This design was run with modified .lib files in place of the original ASAP7 PDK's. Gate delays, capacitances and power were changed (see the excerpt below), so these are not the results of the original ASAP7. The PDK's .lef, .gds and wire RC files are unchanged.

**src/rtl/fetch_queue.sv**
```systemverilog
// Sequential instruction fetch with a PC-tagged in-order prefetch FIFO; redirect flushes and drops in-flight words.
// Grant in t -> word on instr in t+2; issue stalls at FIFO entries + outstanding == DEPTH, responses never stall.
module fetch_queue_fifo #(
  parameter int WIDTH = 64,
  parameter int DEPTH = 2,
  parameter int CW    = $clog2(DEPTH + 1)
) (
  input  logic             clk_i,
  input  logic             clr_i,
  input  logic             push_vld_i,
  input  logic [WIDTH-1:0] push_dat_i,
  input  logic             pop_i,
  output logic [WIDTH-1:0] head_dat_o,
  output logic [CW-1:0]    count_o
);
  localparam int AW = $clog2(DEPTH);

  logic [WIDTH-1:0] mem_q [DEPTH];
  logic [AW-1:0]    wr_ptr_q, rd_ptr_q;
  logic [CW-1:0]    count_q;

  always_ff @(posedge clk_i) begin
    if (clr_i) begin
      wr_ptr_q <= '0;
      rd_ptr_q <= '0;
      count_q  <= '0;
    end else begin
      if (push_vld_i) wr_ptr_q <= wr_ptr_q + AW'(1);
      if (pop_i)      rd_ptr_q <= rd_ptr_q + AW'(1);
      count_q <= count_q + CW'(push_vld_i) - CW'(pop_i);
    end
  end

  always_ff @(posedge clk_i) begin
    if (push_vld_i && !clr_i) mem_q[wr_ptr_q] <= push_dat_i;
  end

  assign head_dat_o = mem_q[rd_ptr_q];
  assign count_o    = count_q;
endmodule

module fetch_queue #(
  parameter int                    DATA_WIDTH = 32,
  parameter int                    DEPTH      = 2,
  parameter logic [DATA_WIDTH-1:0] RESET_PC   = 32'h0000_0000
) (
  input  logic                  CLK,
  input  logic                  RST,
  output logic                  imem_req,
  output logic [DATA_WIDTH-1:0] imem_addr,
  input  logic                  imem_gnt,
  input  logic                  imem_rvalid,
  input  logic [DATA_WIDTH-1:0] imem_rdata,
  input  logic                  redirect,
  input  logic [DATA_WIDTH-1:0] redirect_pc,
  output logic                  instr_valid,
  output logic [DATA_WIDTH-1:0] instr,
  output logic [DATA_WIDTH-1:0] instr_pc,
  input  logic                  instr_ready
);
  localparam int CW = $clog2(DEPTH + 1);
  localparam int FW = 2 * DATA_WIDTH;

  logic [DATA_WIDTH-1:0] fetch_pc_q, fetch_pc_d;
  logic [DATA_WIDTH-1:0] resp_pc_q, resp_pc_d;
  logic [CW-1:0]         outstanding_q, outstanding_d;
  logic [CW-1:0]         drop_q, drop_d;
  logic [CW-1:0]         count;
  logic [DATA_WIDTH-1:0] target_pc;
  logic [FW-1:0]         head;
  logic                  issue, rsp_live, push, pop;

  assign target_pc = redirect_pc & ~DATA_WIDTH'(3);

  // Budget uses registered occupancy only, so a pop frees a slot one cycle later.
  assign imem_req    = !RST && !redirect &&
                       (({1'b0, count} + {1'b0, outstanding_q}) < (CW + 1)'(DEPTH));
  assign imem_addr   = fetch_pc_q;
  assign instr_valid = !RST && !redirect && (count != '0);
  assign instr       = head[FW-1:DATA_WIDTH];
  assign instr_pc    = head[DATA_WIDTH-1:0];

  assign issue    = imem_req && imem_gnt;
  assign rsp_live = imem_rvalid && (outstanding_q != '0);
  assign pop      = instr_valid && instr_ready;

  always_comb begin
    fetch_pc_d    = fetch_pc_q;
    resp_pc_d     = resp_pc_q;
    outstanding_d = outstanding_q - CW'(rsp_live);
    drop_d        = drop_q;
    push          = 1'b0;
    if (redirect) begin
      fetch_pc_d = target_pc;
      resp_pc_d  = target_pc;
      drop_d     = outstanding_d;
    end else begin
      if (issue) begin
        fetch_pc_d    = fetch_pc_q + DATA_WIDTH'(4);
        outstanding_d = outstanding_d + CW'(1);
      end
      if (rsp_live) begin
        if (drop_q != '0) begin
          drop_d = drop_q - CW'(1);
        end else begin
          push      = 1'b1;
          resp_pc_d = resp_pc_q + DATA_WIDTH'(4);
        end
      end
    end
  end

  always_ff @(posedge CLK) begin
    if (RST) begin
      fetch_pc_q    <= RESET_PC;
      resp_pc_q     <= RESET_PC;
      outstanding_q <= '0;
      drop_q        <= '0;
    end else begin
      fetch_pc_q    <= fetch_pc_d;
      resp_pc_q     <= resp_pc_d;
      outstanding_q <= outstanding_d;
      drop_q        <= drop_d;
    end
  end

  fetch_queue_fifo #(
    .WIDTH (FW),
    .DEPTH (DEPTH)
  ) u_fifo (
    .clk_i      (CLK),
    .clr_i      (RST || redirect),
    .push_vld_i (push),
    .push_dat_i ({imem_rdata, resp_pc_q}),
    .pop_i      (pop),
    .head_dat_o (head),
    .count_o    (count)
  );
endmodule

```
**config.mk**
```make
export PLATFORM = asap7
export DESIGN_NAME = fetch_queue
export DESIGN_NICKNAME = d
export VERILOG_FILES = /design/src/rtl/fetch_queue.sv
export SDC_FILE = /design/constraint.sdc
export NUM_CORES = 1
export LEC_CHECK = 0
export BC_NLDM_LIB_FILES = /design/modified/asap7sc7p5t_AO_RVT_FF_nldm_211120.lib /design/modified/asap7sc7p5t_INVBUF_RVT_FF_nldm_220122.lib /design/modified/asap7sc7p5t_OA_RVT_FF_nldm_211120.lib /design/modified/asap7sc7p5t_SIMPLE_RVT_FF_nldm_211120.lib /design/modified/asap7sc7p5t_SEQ_RVT_FF_nldm_220123.lib
export BUFFER_PORTS_ARGS = -buffer_cell BUFx2_ASAP7_75t_R
export CAP_MARGIN = 20
export CORE_UTILIZATION = 58
export CORNER = BC
export CTS_CLUSTER_SIZE = 16
export DETAILED_ROUTE_END_ITERATION = 12
export HOLD_SLACK_MARGIN = 10.0
export MAX_ROUTING_LAYER = M5
export PLACE_DENSITY_LB_ADDON = 0.15
export SYNTH_ARGS = -nofsm -noshare
export SYNTH_HDL_FRONTEND = slang
export SYNTH_HIERARCHICAL = 1
export SYNTH_MINIMUM_KEEP_SIZE = 0
export SYNTH_SLANG_ARGS = --single-unit
```
**constraint.sdc**
```tcl
# times in ps, capacitances in fF
create_clock -name CLK -period 440 [get_ports CLK]
set_clock_uncertainty 5 [all_clocks]
set_input_delay 66 -clock CLK [delete_from_list [all_inputs] [get_ports CLK]]
set_output_delay 66 -clock CLK [all_outputs]
set_load 1 [all_outputs]
```
**asap7_excerpts/config.mk**
```make
# Some lines of asap7/config.mk
# The design's config.mk overrides what is set with ?=.
export DONT_USE_CELLS          = *x1p*_ASAP7* *xp*_ASAP7*
export DONT_USE_CELLS          += SDF* ICG*
export PLACE_DENSITY ?= 0.60
export MIN_ROUTING_LAYER       ?= M2
export MIN_CLK_ROUTING_LAYER   ?= M4
export MAX_ROUTING_LAYER       ?= M7
```
**asap7_excerpts/tech.lef**
```lef
# Some lines of asap7/lef/asap7_tech_1x_201209.lef
LAYER M1
  TYPE ROUTING ;
  DIRECTION VERTICAL ;
  PITCH 0.036 ;
  WIDTH 0.018 ;
END M1
LAYER M2
  TYPE ROUTING ;
  DIRECTION HORIZONTAL ;
  WIDTH 0.018 ;
  PITCH 0.045 0.036 ;
END M2
LAYER M3
  TYPE ROUTING ;
  DIRECTION VERTICAL ;
  PITCH 0.036 ;
  WIDTH 0.018 ;
END M3
LAYER M4
  TYPE ROUTING ;
  DIRECTION HORIZONTAL ;
  PITCH 0.048 ;
  WIDTH 0.024 ;
END M4
LAYER M5
  TYPE ROUTING ;
  DIRECTION VERTICAL ;
  PITCH 0.048 ;
  WIDTH 0.024 ;
END M5
LAYER M6
  TYPE ROUTING ;
  DIRECTION HORIZONTAL ;
  PITCH 0.064 ;
  WIDTH 0.032 ;
END M6
LAYER M7
  TYPE ROUTING ;
  DIRECTION VERTICAL ;
  PITCH 0.064 ;
  WIDTH 0.032 ;
  TYPE ROUTING ;
  DIRECTION VERTICAL ;
END M7
# Some lines of asap7/lef/asap7sc7p5t_28_R_1x_220121a.lef
SITE asap7sc7p5t
  CLASS CORE ;
  SIZE 0.054 BY 0.270 ;
END asap7sc7p5t
```
**asap7_excerpts/setRC.tcl**
```tcl
# Some lines of asap7/setRC.tcl
# Resistance in kohm and capacitance in fF, per um of wire. Final timing uses extracted values instead.
set_layer_rc -layer M2 -resistance 4.62311E-02 -capacitance 1.84542E-01
set_layer_rc -layer M3 -resistance 3.63251E-02 -capacitance 1.53955E-01
set_layer_rc -layer M4 -resistance 2.03083E-02 -capacitance 1.89434E-01
set_layer_rc -layer M5 -resistance 1.93005E-02 -capacitance 1.71593E-01
set_layer_rc -layer M6 -resistance 1.18619E-02 -capacitance 1.76146E-01
set_layer_rc -layer M7 -resistance 1.25311E-02 -capacitance 1.47030E-01
set_wire_rc -signal -resistance 3.23151E-02 -capacitance 1.73323E-01
set_wire_rc -clock -resistance 5.13971E-02 -capacitance 1.44549E-01
```
**asap7_excerpts/modified/cells.lib**
```liberty
/* Modified .lib (not the original ASAP7 values) */
/* Excerpt of the modified library that the flow read. Cells: for some kinds of gate, the type with
   the most instances after synthesis (run 1). It also covers part of the worst setup path after
   layout (run 1). Some of that path's arcs have their delay table, with only the index points near
   the path's slews and loads. Of an arc's conditions, only those that set its delay on the path are
   kept. Further tables are examples, with their first few index points only. Units and nominal
   conditions, the same in each file, are given once. Other cells, attributes and tables are
   omitted. */
/* /design/modified/asap7sc7p5t_AO_RVT_FF_nldm_211120.lib (modified) */
library (asap7sc7p5t_AO_RVT_FF_nldm_211120) {
  delay_model : table_lookup;
  capacitive_load_unit (1,ff);
  leakage_power_unit : "1pW";
  time_unit : "1ps";
  voltage_unit : "1V";
  nom_voltage : 0.77;
  lu_table_template (delay_template_7x7_x1) {
    variable_1 : input_net_transition;
    variable_2 : total_output_net_capacitance;
  }
  power_lut_template (power_template_7x7_x1) {
    variable_1 : input_transition_time;
    variable_2 : total_output_net_capacitance;
  }
  cell (AO21x2_ASAP7_75t_R) {
    area : 0.10206;
    leakage_power () {
      value : 127.358;
    }
    pin (Y) {
      direction : output;
      function : "(A1 * A2) + (B)";
      timing () {
        related_pin : "A1";
        timing_sense : positive_unate;
        timing_type : combinational;
        cell_rise (delay_template_7x7_x1) {
          index_1 ("5, 10");
          index_2 ("1.44, 2.88, 5.76");
          values ( \
            "18.1268, 21.1894, 26.466", \
            "19.2478, 22.3099, 27.5795" \
          );
        }
      }
      internal_power () {
        related_pin : "B";
        when : "(!A1 * !A2)";
        rise_power (power_template_7x7_x1) {
          index_1 ("5, 10");
          index_2 ("1.44, 2.88, 5.76");
          values ( \
            "0.243006, 0.255173, 0.268005", \
            "0.230695, 0.240047, 0.254641" \
          );
        }
      }
    }
    pin (A1) {
      direction : input;
      capacitance : 0.52669;
    }
    pin (A2) {
      direction : input;
      capacitance : 0.540224;
    }
    pin (B) {
      direction : input;
      capacitance : 0.540439;
    }
  }
}
/* /design/modified/asap7sc7p5t_INVBUF_RVT_FF_nldm_220122.lib (modified) */
library (asap7sc7p5t_INVBUF_RVT_FF_nldm_211120) {
  lu_table_template (delay_template_7x7_x1) {
    variable_1 : input_net_transition;
    variable_2 : total_output_net_capacitance;
  }
  cell (BUFx2_ASAP7_75t_R) {
    area : 0.0729;
    leakage_power () {
      value : 173.957;
    }
    pin (Y) {
      direction : output;
      function : "A";
      timing () {
        related_pin : "A";
        timing_sense : positive_unate;
        timing_type : combinational;
        cell_rise (delay_template_7x7_x1) {
          index_1 ("5, 10, 20, 40");
          index_2 ("1.44, 2.88");
          values ( \
            "14.373, 16.9633", \
            "16.1, 18.6837", \
            "19.1606, 21.7282", \
            "23.3158, 25.9661" \
          );
        }
      }
    }
    pin (A) {
      direction : input;
      capacitance : 0.623205;
    }
  }
  cell (BUFx3_ASAP7_75t_R) {
    area : 0.08748;
    pin (Y) {
      direction : output;
      function : "A";
      timing () {
        related_pin : "A";
        timing_sense : positive_unate;
        timing_type : combinational;
        cell_fall (delay_template_7x7_x1) {
          index_1 ("80, 160");
          index_2 ("23.04, 46.08");
          values ( \
            "52.6547, 72.7436", \
            "63.5, 83.4508" \
          );
        }
      }
    }
    pin (A) {
      direction : input;
      capacitance : 0.748994;
    }
  }
  cell (INVx1_ASAP7_75t_R) {
    area : 0.04374;
    leakage_power () {
      value : 40.4441;
    }
    pin (Y) {
      direction : output;
      function : "!A";
      timing () {
        related_pin : "A";
        timing_sense : negative_unate;
        timing_type : combinational;
        cell_rise (delay_template_7x7_x1) {
          index_1 ("5, 10");
          index_2 ("0.72, 1.44, 2.88");
          values ( \
            "6.12619, 8.45559, 13.0169", \
            "7.86955, 10.4392, 14.98" \
          );
        }
      }
    }
    pin (A) {
      direction : input;
      capacitance : 0.629019;
    }
  }
}
/* /design/modified/asap7sc7p5t_OA_RVT_FF_nldm_211120.lib (modified) */
library (asap7sc7p5t_OA_RVT_FF_nldm_211120) {
  lu_table_template (delay_template_7x7_x1) {
    variable_1 : input_net_transition;
    variable_2 : total_output_net_capacitance;
  }
  cell (OA21x2_ASAP7_75t_R) {
    area : 0.10206;
    leakage_power () {
      value : 130.232;
    }
    pin (Y) {
      direction : output;
      function : "(A1 * B) + (A2 * B)";
      timing () {
        related_pin : "B";
        timing_sense : positive_unate;
        timing_type : combinational;
        when : "(A1 * !A2)";
        cell_rise (delay_template_7x7_x1) {
          index_1 ("10, 20, 40");
          index_2 ("1.44, 2.88");
          values ( \
            "25.8794, 29.7289", \
            "28.5867, 32.4307", \
            "32.7866, 36.7309" \
          );
        }
      }
    }
    pin (A1) {
      direction : input;
      capacitance : 0.698743;
    }
    pin (A2) {
      direction : input;
      capacitance : 0.732794;
    }
    pin (B) {
      direction : input;
      capacitance : 0.719043;
    }
  }
}
/* /design/modified/asap7sc7p5t_SIMPLE_RVT_FF_nldm_211120.lib (modified) */
library (asap7sc7p5t_SIMPLE_RVT_FF_nldm_250407) {
  lu_table_template (delay_template_7x7) {
    variable_1 : input_net_transition;
    variable_2 : total_output_net_capacitance;
  }
  power_lut_template (power_template_7x7) {
    variable_1 : input_transition_time;
    variable_2 : total_output_net_capacitance;
  }
  cell (AND3x1_ASAP7_75t_R) {
    area : 0.08748;
    cell_leakage_power : 125.096;
    leakage_power () {
      value : 125.096;
    }
    pin (Y) {
      direction : output;
      function : "(A * B * C)";
      timing () {
        related_pin : "A";
        timing_sense : positive_unate;
        timing_type : combinational;
        cell_rise (delay_template_7x7) {
          index_1 ("5, 10");
          index_2 ("0.72, 1.44");
          values ( \
            "24.0516, 27.9606", \
            "25.969, 29.8563" \
          );
        }
      }
    }
    pin (A) {
      direction : input;
      capacitance : 0.58799;
    }
    pin (B) {
      direction : input;
      capacitance : 0.551202;
    }
    pin (C) {
      direction : input;
      capacitance : 0.580875;
    }
  }
  cell (NAND2x1_ASAP7_75t_R) {
    area : 0.08748;
    cell_leakage_power : 96.3901;
    leakage_power () {
      value : 96.3901;
    }
    pin (Y) {
      direction : output;
      function : "(!A) + (!B)";
      timing () {
        related_pin : "B";
        timing_sense : negative_unate;
        timing_type : combinational;
        cell_rise (delay_template_7x7) {
          index_1 ("20, 40, 80");
          index_2 ("0.72, 1.44");
          values ( \
            "14.3661, 18.3612", \
            "19.0615, 24.2957", \
            "26.0969, 32.989" \
          );
        }
      }
    }
    pin (A) {
      direction : input;
      capacitance : 1.12214;
    }
    pin (B) {
      direction : input;
      capacitance : 1.12377;
    }
  }
  cell (NOR2x1_ASAP7_75t_R) {
    area : 0.08748;
    cell_leakage_power : 92.2045;
    leakage_power () {
      value : 92.2045;
    }
    pin (Y) {
      direction : output;
      function : "(!A * !B)";
      timing () {
        related_pin : "A";
        timing_sense : negative_unate;
        timing_type : combinational;
        cell_rise (delay_template_7x7) {
          index_1 ("5, 10, 20");
          index_2 ("0.72, 1.44, 2.88");
          values ( \
            "9.26698, 11.8471, 16.8934", \
            "10.9315, 13.594, 18.6655", \
            "13.076, 16.2504, 21.8857" \
          );
        }
      }
      internal_power () {
        related_pin : "B";
        rise_power (power_template_7x7) {
          index_1 ("5, 10");
          index_2 ("0.72, 1.44, 2.88");
          values ( \
            "0.60026, 0.614132, 0.625289", \
            "0.584837, 0.596341, 0.611502" \
          );
        }
      }
    }
    pin (A) {
      direction : input;
      capacitance : 1.12212;
    }
    pin (B) {
      direction : input;
      capacitance : 1.13732;
    }
  }
  cell (OR3x1_ASAP7_75t_R) {
    area : 0.08748;
    cell_leakage_power : 80.8154;
    leakage_power () {
      value : 80.8154;
    }
    pin (Y) {
      direction : output;
      function : "(A) + (B) + (C)";
      timing () {
        related_pin : "A";
        timing_sense : positive_unate;
        timing_type : combinational;
        cell_rise (delay_template_7x7) {
          index_1 ("5, 10, 20");
          index_2 ("0.72, 1.44, 2.88");
          values ( \
            "9.08683, 10.9802, 14.5289", \
            "10.3669, 12.2626, 15.8182", \
            "12.1154, 14.0384, 17.6426" \
          );
        }
      }
    }
    pin (A) {
      direction : input;
      capacitance : 0.673306;
    }
    pin (B) {
      direction : input;
      capacitance : 0.631583;
    }
    pin (C) {
      direction : input;
      capacitance : 0.665656;
    }
  }
  cell (TIELOx1_ASAP7_75t_R) {
    area : 0.04374;
    cell_leakage_power : 1.65689;
    leakage_power () {
      value : 1.65689;
    }
    pin (L) {
      direction : output;
      function : "0";
    }
  }
  cell (XNOR2x2_ASAP7_75t_R) {
    area : 0.16038;
    cell_leakage_power : 282.488;
    leakage_power () {
      value : 282.488;
    }
    pin (Y) {
      direction : output;
      function : "(A * B) + (!A * !B)";
      timing () {
        related_pin : "A";
        timing_sense : non_unate;
        timing_type : combinational;
        cell_rise (delay_template_7x7) {
          index_1 ("5, 10");
          index_2 ("1.44, 2.88");
          values ( \
            "28.4074, 31.5137", \
            "29.9903, 33.104" \
          );
        }
      }
    }
    pin (A) {
      direction : input;
      capacitance : 1.17964;
    }
    pin (B) {
      direction : input;
      capacitance : 1.10563;
    }
  }
}
/* /design/modified/asap7sc7p5t_SEQ_RVT_FF_nldm_220123.lib (modified) */
library (asap7sc7p5t_SEQ_RVT_FF_nldm_220123) {
  lu_table_template (delay_template_7x7) {
    variable_1 : input_net_transition;
    variable_2 : total_output_net_capacitance;
  }
  power_lut_template (passive_power_template_7x1) {
    variable_1 : input_transition_time;
  }
  cell (DFFHQNx1_ASAP7_75t_R) {
    area : 0.2916;
    leakage_power () {
      value : 186.866;
    }
    pin (QN) {
      direction : output;
      function : "IQN";
    }
    pin (CLK) {
      direction : input;
      capacitance : 0.574211;
      internal_power () {
        when : "(!D * !QN)";
        fall_power (passive_power_template_7x1) {
          index_1 ("5, 10, 20");
          values ( \
            "0.70804, 0.702325, 0.697238" \
          );
        }
      }
    }
    pin (D) {
      direction : input;
      capacitance : 0.683485;
    }
    ff (IQN,IQNN) {
      clocked_on : "CLK";
      next_state : "!D";
    }
  }
  cell (DFFHQNx3_ASAP7_75t_R) {
    area : 0.32076;
    pin (QN) {
      direction : output;
      function : "IQN";
      timing () {
        related_pin : "CLK";
        timing_sense : non_unate;
        timing_type : rising_edge;
        cell_fall (delay_template_7x7) {
          index_1 ("5, 10, 20");
          index_2 ("23.04, 46.08");
          values ( \
            "106.425, 135.774", \
            "108.613, 137.967", \
            "112.466, 141.84" \
          );
        }
      }
    }
    pin (CLK) {
      direction : input;
      capacitance : 0.574391;
    }
    pin (D) {
      direction : input;
      capacitance : 0.683805;
    }
    ff (IQN,IQNN) {
      clocked_on : "CLK";
      next_state : "!D";
    }
  }
}
```
(results with the modified .lib)
Use of the excerpt's cells after synthesis (run 1)
Cells by type: DFFHQNx1 (number 197, area 57.445 um^2); NOR2x1 (number 142, area 12.422 um^2); INVx1 (number 142, area 6.211 um^2); AO21x2 (number 112, area 11.431 um^2); NAND2x1 (number 92, area 8.048 um^2); OA21x2 (number 89, area 9.083 um^2); BUFx2 (number 62, area 4.520 um^2); OR3x1 (number 51, area 4.461 um^2); AND3x1 (number 32, area 2.799 um^2); XNOR2x2 (number 16, area 2.566 um^2); BUFx3 (number 9, area 0.787 um^2); TIELOx1 (number 1, area 0.044 um^2); types not in the excerpt (29) (number 249, area 29.612 um^2); total (number 1194, area 149.430 um^2).

Slew, load and delay along the final worst setup path (run 1)
Loads are pin plus wire capacitance. Wire resistance can move a delay away from a plain table lookup.

Path kind: register -> output. Clock arrival at the launching flip-flop: 74.0 ps.

Arc by arc: DFFHQNx3 (pins CLK -> QN, edges rise -> fall, input wire delay 0.0 ps, input transition 16.2 ps, load 28.68 fF, arc delay 114.1 ps, output arrival 188.1 ps); BUFx3 (pins A -> Y, edges fall -> fall, input wire delay 9.9 ps, input transition 104.0 ps, load 25.14 fF, arc delay 54.7 ps, output arrival 252.7 ps); NAND2x1 (pins B -> Y, edges fall -> rise, input wire delay 6.8 ps, input transition 59.6 ps, load 0.78 fF, arc delay 23.0 ps, output arrival 282.5 ps); OA21x2 (pins B -> Y, edges rise -> rise, input wire delay 0.1 ps, input transition 25.0 ps, load 1.71 fF, arc delay 30.3 ps, output arrival 312.8 ps); BUFx2 (pins A -> Y, edges rise -> rise, input wire delay 0.4 ps, input transition 16.4 ps, load 1.14 fF, arc delay 17.5 ps, output arrival 330.7 ps).

Arrival time: 330.8 ps. Required time: 369.0 ps. Slack: 38.2 ps.

(results with the modified .lib)
==> impl_metrics.toml, run 1 <==
[power_and_ir_drop]
p_leak_uw = 0.160
total_power_uw = 1810
p_comb_frac = 0.197
switching_share = 0.266
power-per-cell-area_mw_per_mm2 = 10800
vdd_drop_max_v = 0.00505
net-switching-power_uw = 481
seqPwrFrac = 0.439
clkPwrFrac = 0.364
p_int_uw = 1330

[clocking]
numCtsBuffers = 17
clk_latency_ps = 77
htree_levels = 4
cts_tree = "done"
clockBufferDepth = 2
ctsRootBufferMaster = "BUFx4"
clock_sinks = 197
path_clk_slew_ps = 22

[die]
io_pins = 168
die_area_sq_um = 326
design.core.area_sq_um = 255
start_util = 0.587
dieHeight_microns = 18.1
die_w_microns = 18.1
std_cell_rows = 59

[synthesis]
yosysSeqAreaShare = 0.384
syn_area_per_cell_sq_um = 0.125
ys_types = 41
ys_seq_elements = 197
synthCells = 1194
synth-main-ff-cell = "DFFHQNx1"
synthArstFlopShare = 0
ys_warn_count = 33
syn_area_sq_um = 149

[placed_design]
io_buffers = 163
gp_congestion = 0.640
dp.final_hpwl_microns = 1940

[detailed_routing]
wl_microns = 2750
drc = 0
routed_via_density = 6.93
m3WireLength_microns = 1260
wire_per_inst_microns = 1.85
vias = 10300
drtPass1Iterations = 4
drtIter0Drc = 246
m4WireLength_microns = 259
drtAntennaViolNets = 0
m2Wirelength_microns = 1170
top_layer_used = "M5"

[timing]
setup_viol = 0
slew_headroom = 0.405
finalHoldViolations = 0
rsz0062_at_grt = "false"
tns_ps = 0
fin_crit_sh = 0.913
clock.fmax_ghz = 2.49
fin_crit_ps = 402
tightestPinTransition_ps = 190
finalMaxSlewViolations = 0

[flow_run]
drv_cap = 0

[global_routing]
grt_pass1_vias = 9418
grt_max_degree = 95
grt-ovfl-total = 0
grt_use_total = 0.131
grt_pass1_wl_microns = 4390

[setup_path]
cp_cell_sequence = "BUFx3 > NAND2x1 > OA21x2 > BUFx2"
crit_path_start_kind = "register"
critPathMaxFanout = 28
required_ps = 369
path_class = "reg -> out"
slowest_stage = "DFFHQNx3"
critPathMaxStageDelay_ps = 114
setup.worst_path.end_class = "primary output"
critPathArrivalTime_ps = 331

[layout]
layout-drive-gt1-share = 0.389
syn_to_final_growth_pct = 11.8
fin_util = 0.656
nNetsFinal = 1422
diodes = 0
fill_cells = 1415

[hold_path]
hold_path_class = "in -> reg"

[status]
outcome = "complete, no violations"
-- stage by stage --
step,hold slack [ps],area (sq um),setup slack (ps),std cells
after floorplan,58.7,150,116,1199
after global placement,63.5,157,61.0,1404
after detailed placement,64.0,157,57.7,1404
after CTS,10.1,166,40.7,1475
after global routing,10.1,167,27.4,1483
final,12.2,167,38.2,1483
-- registers in the layout (all words and copies together) (netlist names), named ones only --
signal,flops
u_fifo/mem_q,128
imem_addr,30
resp_pc_q,30
drop_q,2
outstanding_q,2
u_fifo/count_o,2
u_fifo/rd_ptr_q,1
u_fifo/wr_ptr_q,1
-- routing by layer --
metal / GRT usage / vias up
M2: 0.248 / 5342
M3: 0.198 / 564
M6: - / 0
M4: 0.0257 / 78
M1: - / 4293
M5: 0.0203 / 0
M7: - / -
-- synth_stat cells, types with 3 or more instances --
cell type | instances | area [sq um]
AO221x1 | 6 | 0.875
NAND2x1 | 92 | 8.05
NOR2x1 | 142 | 12.4
AND4x1 | 5 | 0.510
AOI211x1 | 3 | 0.525
BUFx6f | 3 | 0.437
DFFHQNx1 | 197 | 57.4
BUFx12f | 14 | 3.67
AO32x1 | 27 | 3.15
OR3x1 | 51 | 4.46
BUFx3 | 9 | 0.787
BUFx2 | 62 | 4.52
NOR3x1 | 3 | 0.481
BUFx4f | 3 | 0.350
XNOR2x2 | 16 | 2.57
AND5x1 | 7 | 0.816
AO21x1 | 39 | 3.41
OA21x2 | 89 | 9.08
OA211x2 | 3 | 0.350
OAI21x1 | 19 | 2.22
OR2x2 | 14 | 1.22
AO21x2 | 112 | 11.4
AOI21x1 | 12 | 1.40
OR4x1 | 29 | 2.96
OR5x1 | 15 | 1.75
INVx1 | 142 | 6.21
AND3x1 | 32 | 2.80
OAI22x1 | 4 | 0.583
AND2x2 | 27 | 2.36
-- path summary, 6_finish.rpt --
check,start,end,slack (ps),cells after the start
worst min register to register,resp_pc_q[31],u_fifo/mem_q[0][31],62,2
worst max register to register,outstanding_q[0],u_fifo/mem_q[0][36],44,7
worst min-delay path,redirect_pc[29],imem_addr[29],12,3
worst max-delay path,register,instr_pc[19],38,4
-- critical path: cells and delay by family, from the launching register on --
family | cells | cell delay [ps]
flip-flops | 1 | 114
buffers and inverters | 2 | 72
AO/OA/AOI/OAI | 1 | 30
AND/OR/NAND/NOR | 1 | 23
-- cell families after synthesis --
| group | count (synthesis) | synth area share |
|---|---|---|
| simple gates | 424 | 0.261 |
| xor+xnor | 17 | 0.0183 |
| other cells | 1 | 0.000293 |
| flops | 197 | 0.384 |
| compound gates | 320 | 0.228 |
| buf+inv | 235 | 0.108 |
-- power by group through the flow --
stage | clock [uW] | sequential [uW] | combinational [uW]
5_1_grt | 682 | 797 | 372
3_5_place_dp | 0 | 818 | 347
4_1_cts | 663 | 794 | 356
3_3_place_gp | 0 | 818 | 346
6_report | 657 | 794 | 356
2_1_floorplan | 0 | 813 | 266
-- what timing repair did --
action | in CTS | in global routing
hold endpoints to repair | 72 | 10
gates resized for setup | 0 | 0
hold buffers | 39 | 8
setup buffers | 0 | 0
-- final cells by class --
class	instances	area [sq um]	share of cell area
tie cells	6	0.262	0.00157
clock buffers	21	4.80	0.0287
flip-flops and latches	197	57.5	0.344
well taps	118	3.44	0.0206
clock inverters	11	2.16	0.0129
repair buffers	225	16.7	0.100
inverters	144	6.39	0.0382
multi-input cells	761	75.8	0.454
-- layout by cell type, fill, tap and decap left out, types with 3 or more instances in the layout --
cell,netlist,final
NAND2x1,92,92
AO21x1,39,39
OAI21x1,19,19
DFFHQNx1,197,196
OA21x2,89,89
AO21x2,112,112
AND2x2,27,27
XNOR2x2,16,16
TIELOx1,1,6
BUFx10,0,16
BUFx24,0,3
AO32x1,27,27
OA211x2,3,3
AND3x1,32,32
AO221x1,6,6
BUFx3,9,13
AOI21x1,12,12
OR5x1,15,15
INVx1,142,142
OR3x1,51,51
BUFx2,62,210
AOI211x1,3,3
AND5x1,7,7
AND4x1,5,5
OAI22x1,4,4
INVx6,0,5
OR2x2,14,14
NOR3x1,3,3
OR4x1,29,29
NOR2x1,142,142
(Power assumes the default switching activity.)
==> run 2, diff against run 1 <==
--- a/config.mk
+++ b/config.mk
@@ -7,10 +7,10 @@
 export LEC_CHECK = 0
 export BC_NLDM_LIB_FILES = /design/modified/asap7sc7p5t_AO_RVT_FF_nldm_211120.lib /design/modified/asap7sc7p5t_INVBUF_RVT_FF_nldm_220122.lib /design/modified/asap7sc7p5t_OA_RVT_FF_nldm_211120.lib /design/modified/asap7sc7p5t_SIMPLE_RVT_FF_nldm_211120.lib /design/modified/asap7sc7p5t_SEQ_RVT_FF_nldm_220123.lib
-export BUFFER_PORTS_ARGS = -buffer_cell BUFx2_ASAP7_75t_R
 export CAP_MARGIN = 20
-export CORE_UTILIZATION = 58
+export CORE_UTILIZATION = 64
 export CORNER = BC
 export CTS_CLUSTER_SIZE = 16
 export DETAILED_ROUTE_END_ITERATION = 12
+export DONT_BUFFER_PORTS = 1
 export HOLD_SLACK_MARGIN = 10.0
 export MAX_ROUTING_LAYER = M5
==> constraint.sdc (replaced) <==
# times in ps, capacitances in fF
create_clock -name CLK -period 440 [get_ports CLK]
set_clock_uncertainty 5 [all_clocks]
set_input_delay 44 -clock CLK [delete_from_list [all_inputs] [get_ports CLK]]
set_output_delay 44 -clock CLK [all_outputs]
set_load 1 [all_outputs]
(results with the modified .lib)
==> impl_metrics.toml, run 2 (synthesis results as in run 1) <==
[status]
outcome = "complete, no violations"

[die]
io_pins = 168
dieHeight_microns = 17.3
start_util = 0.649
die_area_sq_um = 299
die_w_microns = 17.3
design.core.area_sq_um = 230
std_cell_rows = 56

[timing]
fin_crit_ps = 401
rsz0062_at_grt = "false"
finalHoldViolations = 0
worst_slack_ps = 39.3
tightestPinTransition_ps = 195
tns_ps = 0
slew_headroom = 0.390
setup_viol = 0
whs_ps = 10.6
clock.fmax_ghz = 2.50
fin_crit_sh = 0.911
finalMaxSlewViolations = 0

[detailed_routing]
vias = 11000
drtPass1Iterations = 4
drtIter0Drc = 227
wl_microns = 3050
routed_via_density = 7.10
drtAntennaViolNets = 0
drc = 0
wire_per_inst_microns = 1.96

[placed_design]
dp.final_hpwl_microns = 1860
gp_congestion = 0.603
detailedPlace.worstSlack_ps = 66.3
placed_cell_area_sq_um = 145
placed_cells = 1232
io_buffers = 0

[layout]
layout_common_cells = "BUFx2, DFFHQNx1, INVx1, NOR2x1, AO21x2"
layout-drive-gt1-share = 0.421
nNetsFinal = 1498
layout_commonest_cell = "BUFx2"
largest_register_ffs = 128
design_area_sq_um = 174
syn_to_final_growth_pct = 16.3
largest_register = "u_fifo/mem_q"
diodes = 0
fill_cells = 1151
final_cells = 1553

[power_and_ir_drop]
p_comb_frac = 0.197
net-switching-power_uw = 496
switching_share = 0.276
power-per-cell-area_mw_per_mm2 = 10400
p_int_uw = 1300
vdd_drop_max_v = 0.00430
clkPwrFrac = 0.362
p_leak_uw = 0.171
seqPwrFrac = 0.442

[setup_path]
reg2reg_depth = 8
critPathArrivalTime_ps = 456
crit_path_start_kind = "input port"
setup.worst_path.end_class = "register"
required_ps = 495
critPathMaxFanout = 57
path_class = "in -> reg"

[flow_run]
drv_cap = 0

[hold_path]
hold_path_class = "in -> reg"
whs_path_depth = 2

[clocking]
cts.repair.resized = 0
clock_sinks = 197
clk_latency_ps = 79
cts_tree = "done"
clockBufferDepth = 2
ctsRootBufferMaster = "BUFx4"
path_clk_slew_ps = 17
holdBufCountCts = 254
cts_post_setup_buffers_inserted = 0
numCtsBuffers = 17
htree_levels = 4

[global_routing]
grt_use_total = 0.155
grt_max_degree = 73
grt_pass1_wl_microns = 4750
grt-ovfl-total = 0
grt_pass1_vias = 10200
==> run 2: cell count changes in the layout (fill, tap and decap cells not counted), sizes merged <==
| cell | previous run | this run |
|---|---|---|
| BUF | 246 | 322 |
| CKINVDC | 4 | 9 |
| INV | 151 | 146 |
==> run 2: path summary, 6_finish.rpt <==
| path | from | endpoint | slack [ps] |
|---|---|---|---|
| worst max register to register | outstanding_q[0] | u_fifo/mem_q[0][43] | 51 |
| worst min register to register | resp_pc_q[31] | u_fifo/mem_q[1][31] | 59 |
| worst max-delay path | redirect | imem_addr[23] | 39 |
| worst min-delay path | RST | resp_pc_q[7] | 11 |
==> run 2: stage by stage <==
step	utilization	power, uW
2_1_floorplan	-	1080
6_report	0.755	1800
4_1_cts	0.742	1790
3_3_place_gp	0.628	1090
5_1_grt	0.755	1840
3_5_place_dp	0.628	1090
==> run 2: power groups by stage <==
stage	combinational [uW]	sequential (uW)	clock, uW
floorplan	266	813	0
global placement	270	818	0
detailed placement	271	818	0
CTS	343	795	653
global route	367	798	672
finish	353	795	650
==> run 2: metal layers <==
| layer | vias to the layer above | track usage | part of all wire | wire length, microns |
|---|---|---|---|---|
| M1 | 4443 | - | - | - |
| M2 | 5797 | 0.281 | 0.39 | 1180 |
| M3 | 683 | 0.244 | 0.49 | 1480 |
| M4 | 106 | 0.0296 | 0.099 | 301 |
| M5 | 0 | 0.0263 | 0.028 | 86 |
| M6 | 0 | - | 0 | 0 |
| M7 | - | - | 0 | 0 |
==> run 2: cell type report <==
| class | count | area [sq um] | area share |
|---|---|---|---|
| Tap cell | 112 | 3.27 | 0.0188 |
| Clock buffer | 21 | 4.48 | 0.0258 |
| Tie cell | 6 | 0.262 | 0.00151 |
| Multi-Input combinational cell | 761 | 75.8 | 0.436 |
| Clock inverter | 11 | 3.32 | 0.0191 |
| Timing Repair Buffer | 301 | 22.8 | 0.131 |
| Sequential cell | 197 | 57.5 | 0.331 |
| Inverter | 144 | 6.39 | 0.0368 |
==> run 2: worst max-delay path: stages <==
cell     delay (ps)
BUFx2            75
NOR2x2           75
AND3x1           76
AO21x1           69
OA21x2           50
OAI21x1          15
BUFx2            22
==> run 3, diff against run 2 <==
--- a/config.mk
+++ b/config.mk
@@ -13,4 +13,5 @@
 export DETAILED_ROUTE_END_ITERATION = 12
 export DONT_BUFFER_PORTS = 1
+export GPL_TIMING_DRIVEN = 0
 export HOLD_SLACK_MARGIN = 10.0
 export MAX_ROUTING_LAYER = M5
==> constraint.sdc (replaced) <==
# times in ps, capacitances in fF
create_clock -name CLK -period 440 [get_ports CLK]
set_clock_uncertainty 5 [all_clocks]
set_input_delay 0 -clock CLK [delete_from_list [all_inputs] [get_ports CLK]]
set_output_delay 0 -clock CLK [all_outputs]
set_load 1 [all_outputs]
(results with the modified .lib)
==> impl_metrics.toml, run 3 (synthesis results as in run 1) <==
[detailed_routing]
drtPass1Iterations = 4
drc = 0
vias = 13300
drtAntennaViolNets = 0
drtIter0Drc = 285
wl_microns = 4100
wire_per_inst_microns = 2.21
routed_via_density = 7.17

[setup_path]
slowest_stage = "DFFHQNx1"
required_ps = 504
critPathArrivalTime_ps = 441
timing.critical_path.from = "outstanding_q[1]"
critPathMaxFanout = 10
path_class = "reg -> reg"
setup.worst_path.end_class = "register"
path_common_cell = "BUFx12f"
rr_startpoint = "outstanding_q[1]"
crit_path_start_kind = "register"
critPathMaxStageDelay_ps = 78
cp_cell_sequence = "NAND2x1 > AND4x1 > BUFx3 > AND2x4 > AND3x4 > BUFx12f > BUFx12f > NOR2x1 > AO21x2 > BUFx2"

[die]
die_w_microns = 17.3
die_area_sq_um = 299
std_cell_rows = 56
io_pins = 168
design.core.area_sq_um = 230
start_util = 0.649
dieHeight_microns = 17.3

[timing]
finalMaxSlewViolations = 0
fin_crit_ps = 377
finalHoldViolations = 0
clock.fmax_ghz = 2.66
setup_viol = 0
rsz0062_at_grt = "false"
worst_slack_ps = 63.4
slew_headroom = 0.739
fin_crit_sh = 0.856
tightestPinTransition_ps = 83.5
tns_ps = 0
whs_ps = 14.0

[layout]
largest_register_ffs = 128
fin_util = 0.855
final_cells = 1854
layout_common_cells = "BUFx2, DFFHQNx1, INVx1, NOR2x1, AO21x2"
syn_to_final_growth_pct = 31.7
nNetsFinal = 1799
layout_commonest_cell = "BUFx2"
largest_register = "u_fifo/mem_q"
layout-drive-gt1-share = 0.521
diodes = 0
fill_cells = 888

[clocking]
htree_levels = 4
clk_latency_ps = 75
cts.repair.resized = 0
cts_post_setup_buffers_inserted = 0
clock_sinks = 197
clockBufferDepth = 2
cts_tree = "done"
ctsRootBufferMaster = "BUFx4"
path_clk_slew_ps = 18
numCtsBuffers = 17

[power_and_ir_drop]
power-per-cell-area_mw_per_mm2 = 9510
vdd_drop_max_v = 0.00354
p_leak_uw = 0.211

[global_routing]
grt_max_degree = 18
grt_use_total = 0.178
grt_pass1_vias = 10800
grt-ovfl-total = 0
grt_pass1_wl_microns = 5330

[hold_path]
hp-start = "redirect_pc[27]"
hold_path_class = "in -> reg"

[placed_design]
io_buffers = 0
detailedPlace.worstSlack_ps = 82.3
dp.final_hpwl_microns = 2290
placed_cells = 1311
gp_congestion = 0.662

[flow_run]
drv_cap = 0

[status]
outcome = "complete, no violations"
-- run 3: changes by cell type in the layout (fill, tap and decap cells not counted), sizes merged --
cell / change
CKINVDC: -6
INV: +4
BUF: +303
-- run 3: power breakdown --
part / switching [uW] / total [uW] / internal, uW
sequential: 59.4 / 797 / 737
combinational: 152 / 422 / 270
clock: 295 / 653 / 357
total: 507 / 1870 / 1360
-- run 3: repair_timing --
item                                    CTS  global route
hold endpoints to repair                133           123
endpoints found under the setup margin    0             0
hold buffers                            270           241
-- run 3: cell type report --
class / instances / area, sq um / area share
Clock inverter: 9 / 1.62 / 0.00822
Tap cell: 112 / 3.27 / 0.0166
Tie cell: 6 / 0.262 / 0.00133
Timing Repair Buffer: 511 / 37.3 / 0.189
Buffer: 91 / 9.77 / 0.0496
Sequential cell: 197 / 57.4 / 0.292
Multi-Input combinational cell: 761 / 75.8 / 0.385
Inverter: 144 / 6.39 / 0.0325
Clock buffer: 23 / 4.99 / 0.0253
-- run 3: path summary, 6_finish.rpt --
| path | slack (ps) | cells after the start | end |
|---|---|---|---|
| max | 63 | 10 | u_fifo/mem_q[0][40] |
| min | 14 | 8 | resp_pc_q[27] |
| max reg2reg | 63 | 10 | u_fifo/mem_q[0][40] |
| min reg2reg | 65 | 2 | u_fifo/mem_q[1][3] |
-- run 3: stage by stage --
step | cell area [sq um] | total power [uW]
detailed placement | 153 | 1110
floorplan | 150 | 1080
global route | 197 | 1910
finish | 197 | 1870
CTS | 179 | 1800
global placement | 153 | 1100
-- run 3: routing by layer --
metal / wire, microns / GRT usage
M2: 1320 / 0.307
M4: 517 / 0.0392
M6: 0 / -
M3: 2140 / 0.291
M5: 123 / 0.0249
M7: 0 / -
-- run 3: critical path: cells and delay by family, from the launching register on --
family / cells / cell delay (ps)
buffers and inverters: 4 / 86
AO/OA/AOI/OAI: 1 / 26
AND/OR/NAND/NOR: 5 / 165
flip-flops: 1 / 78
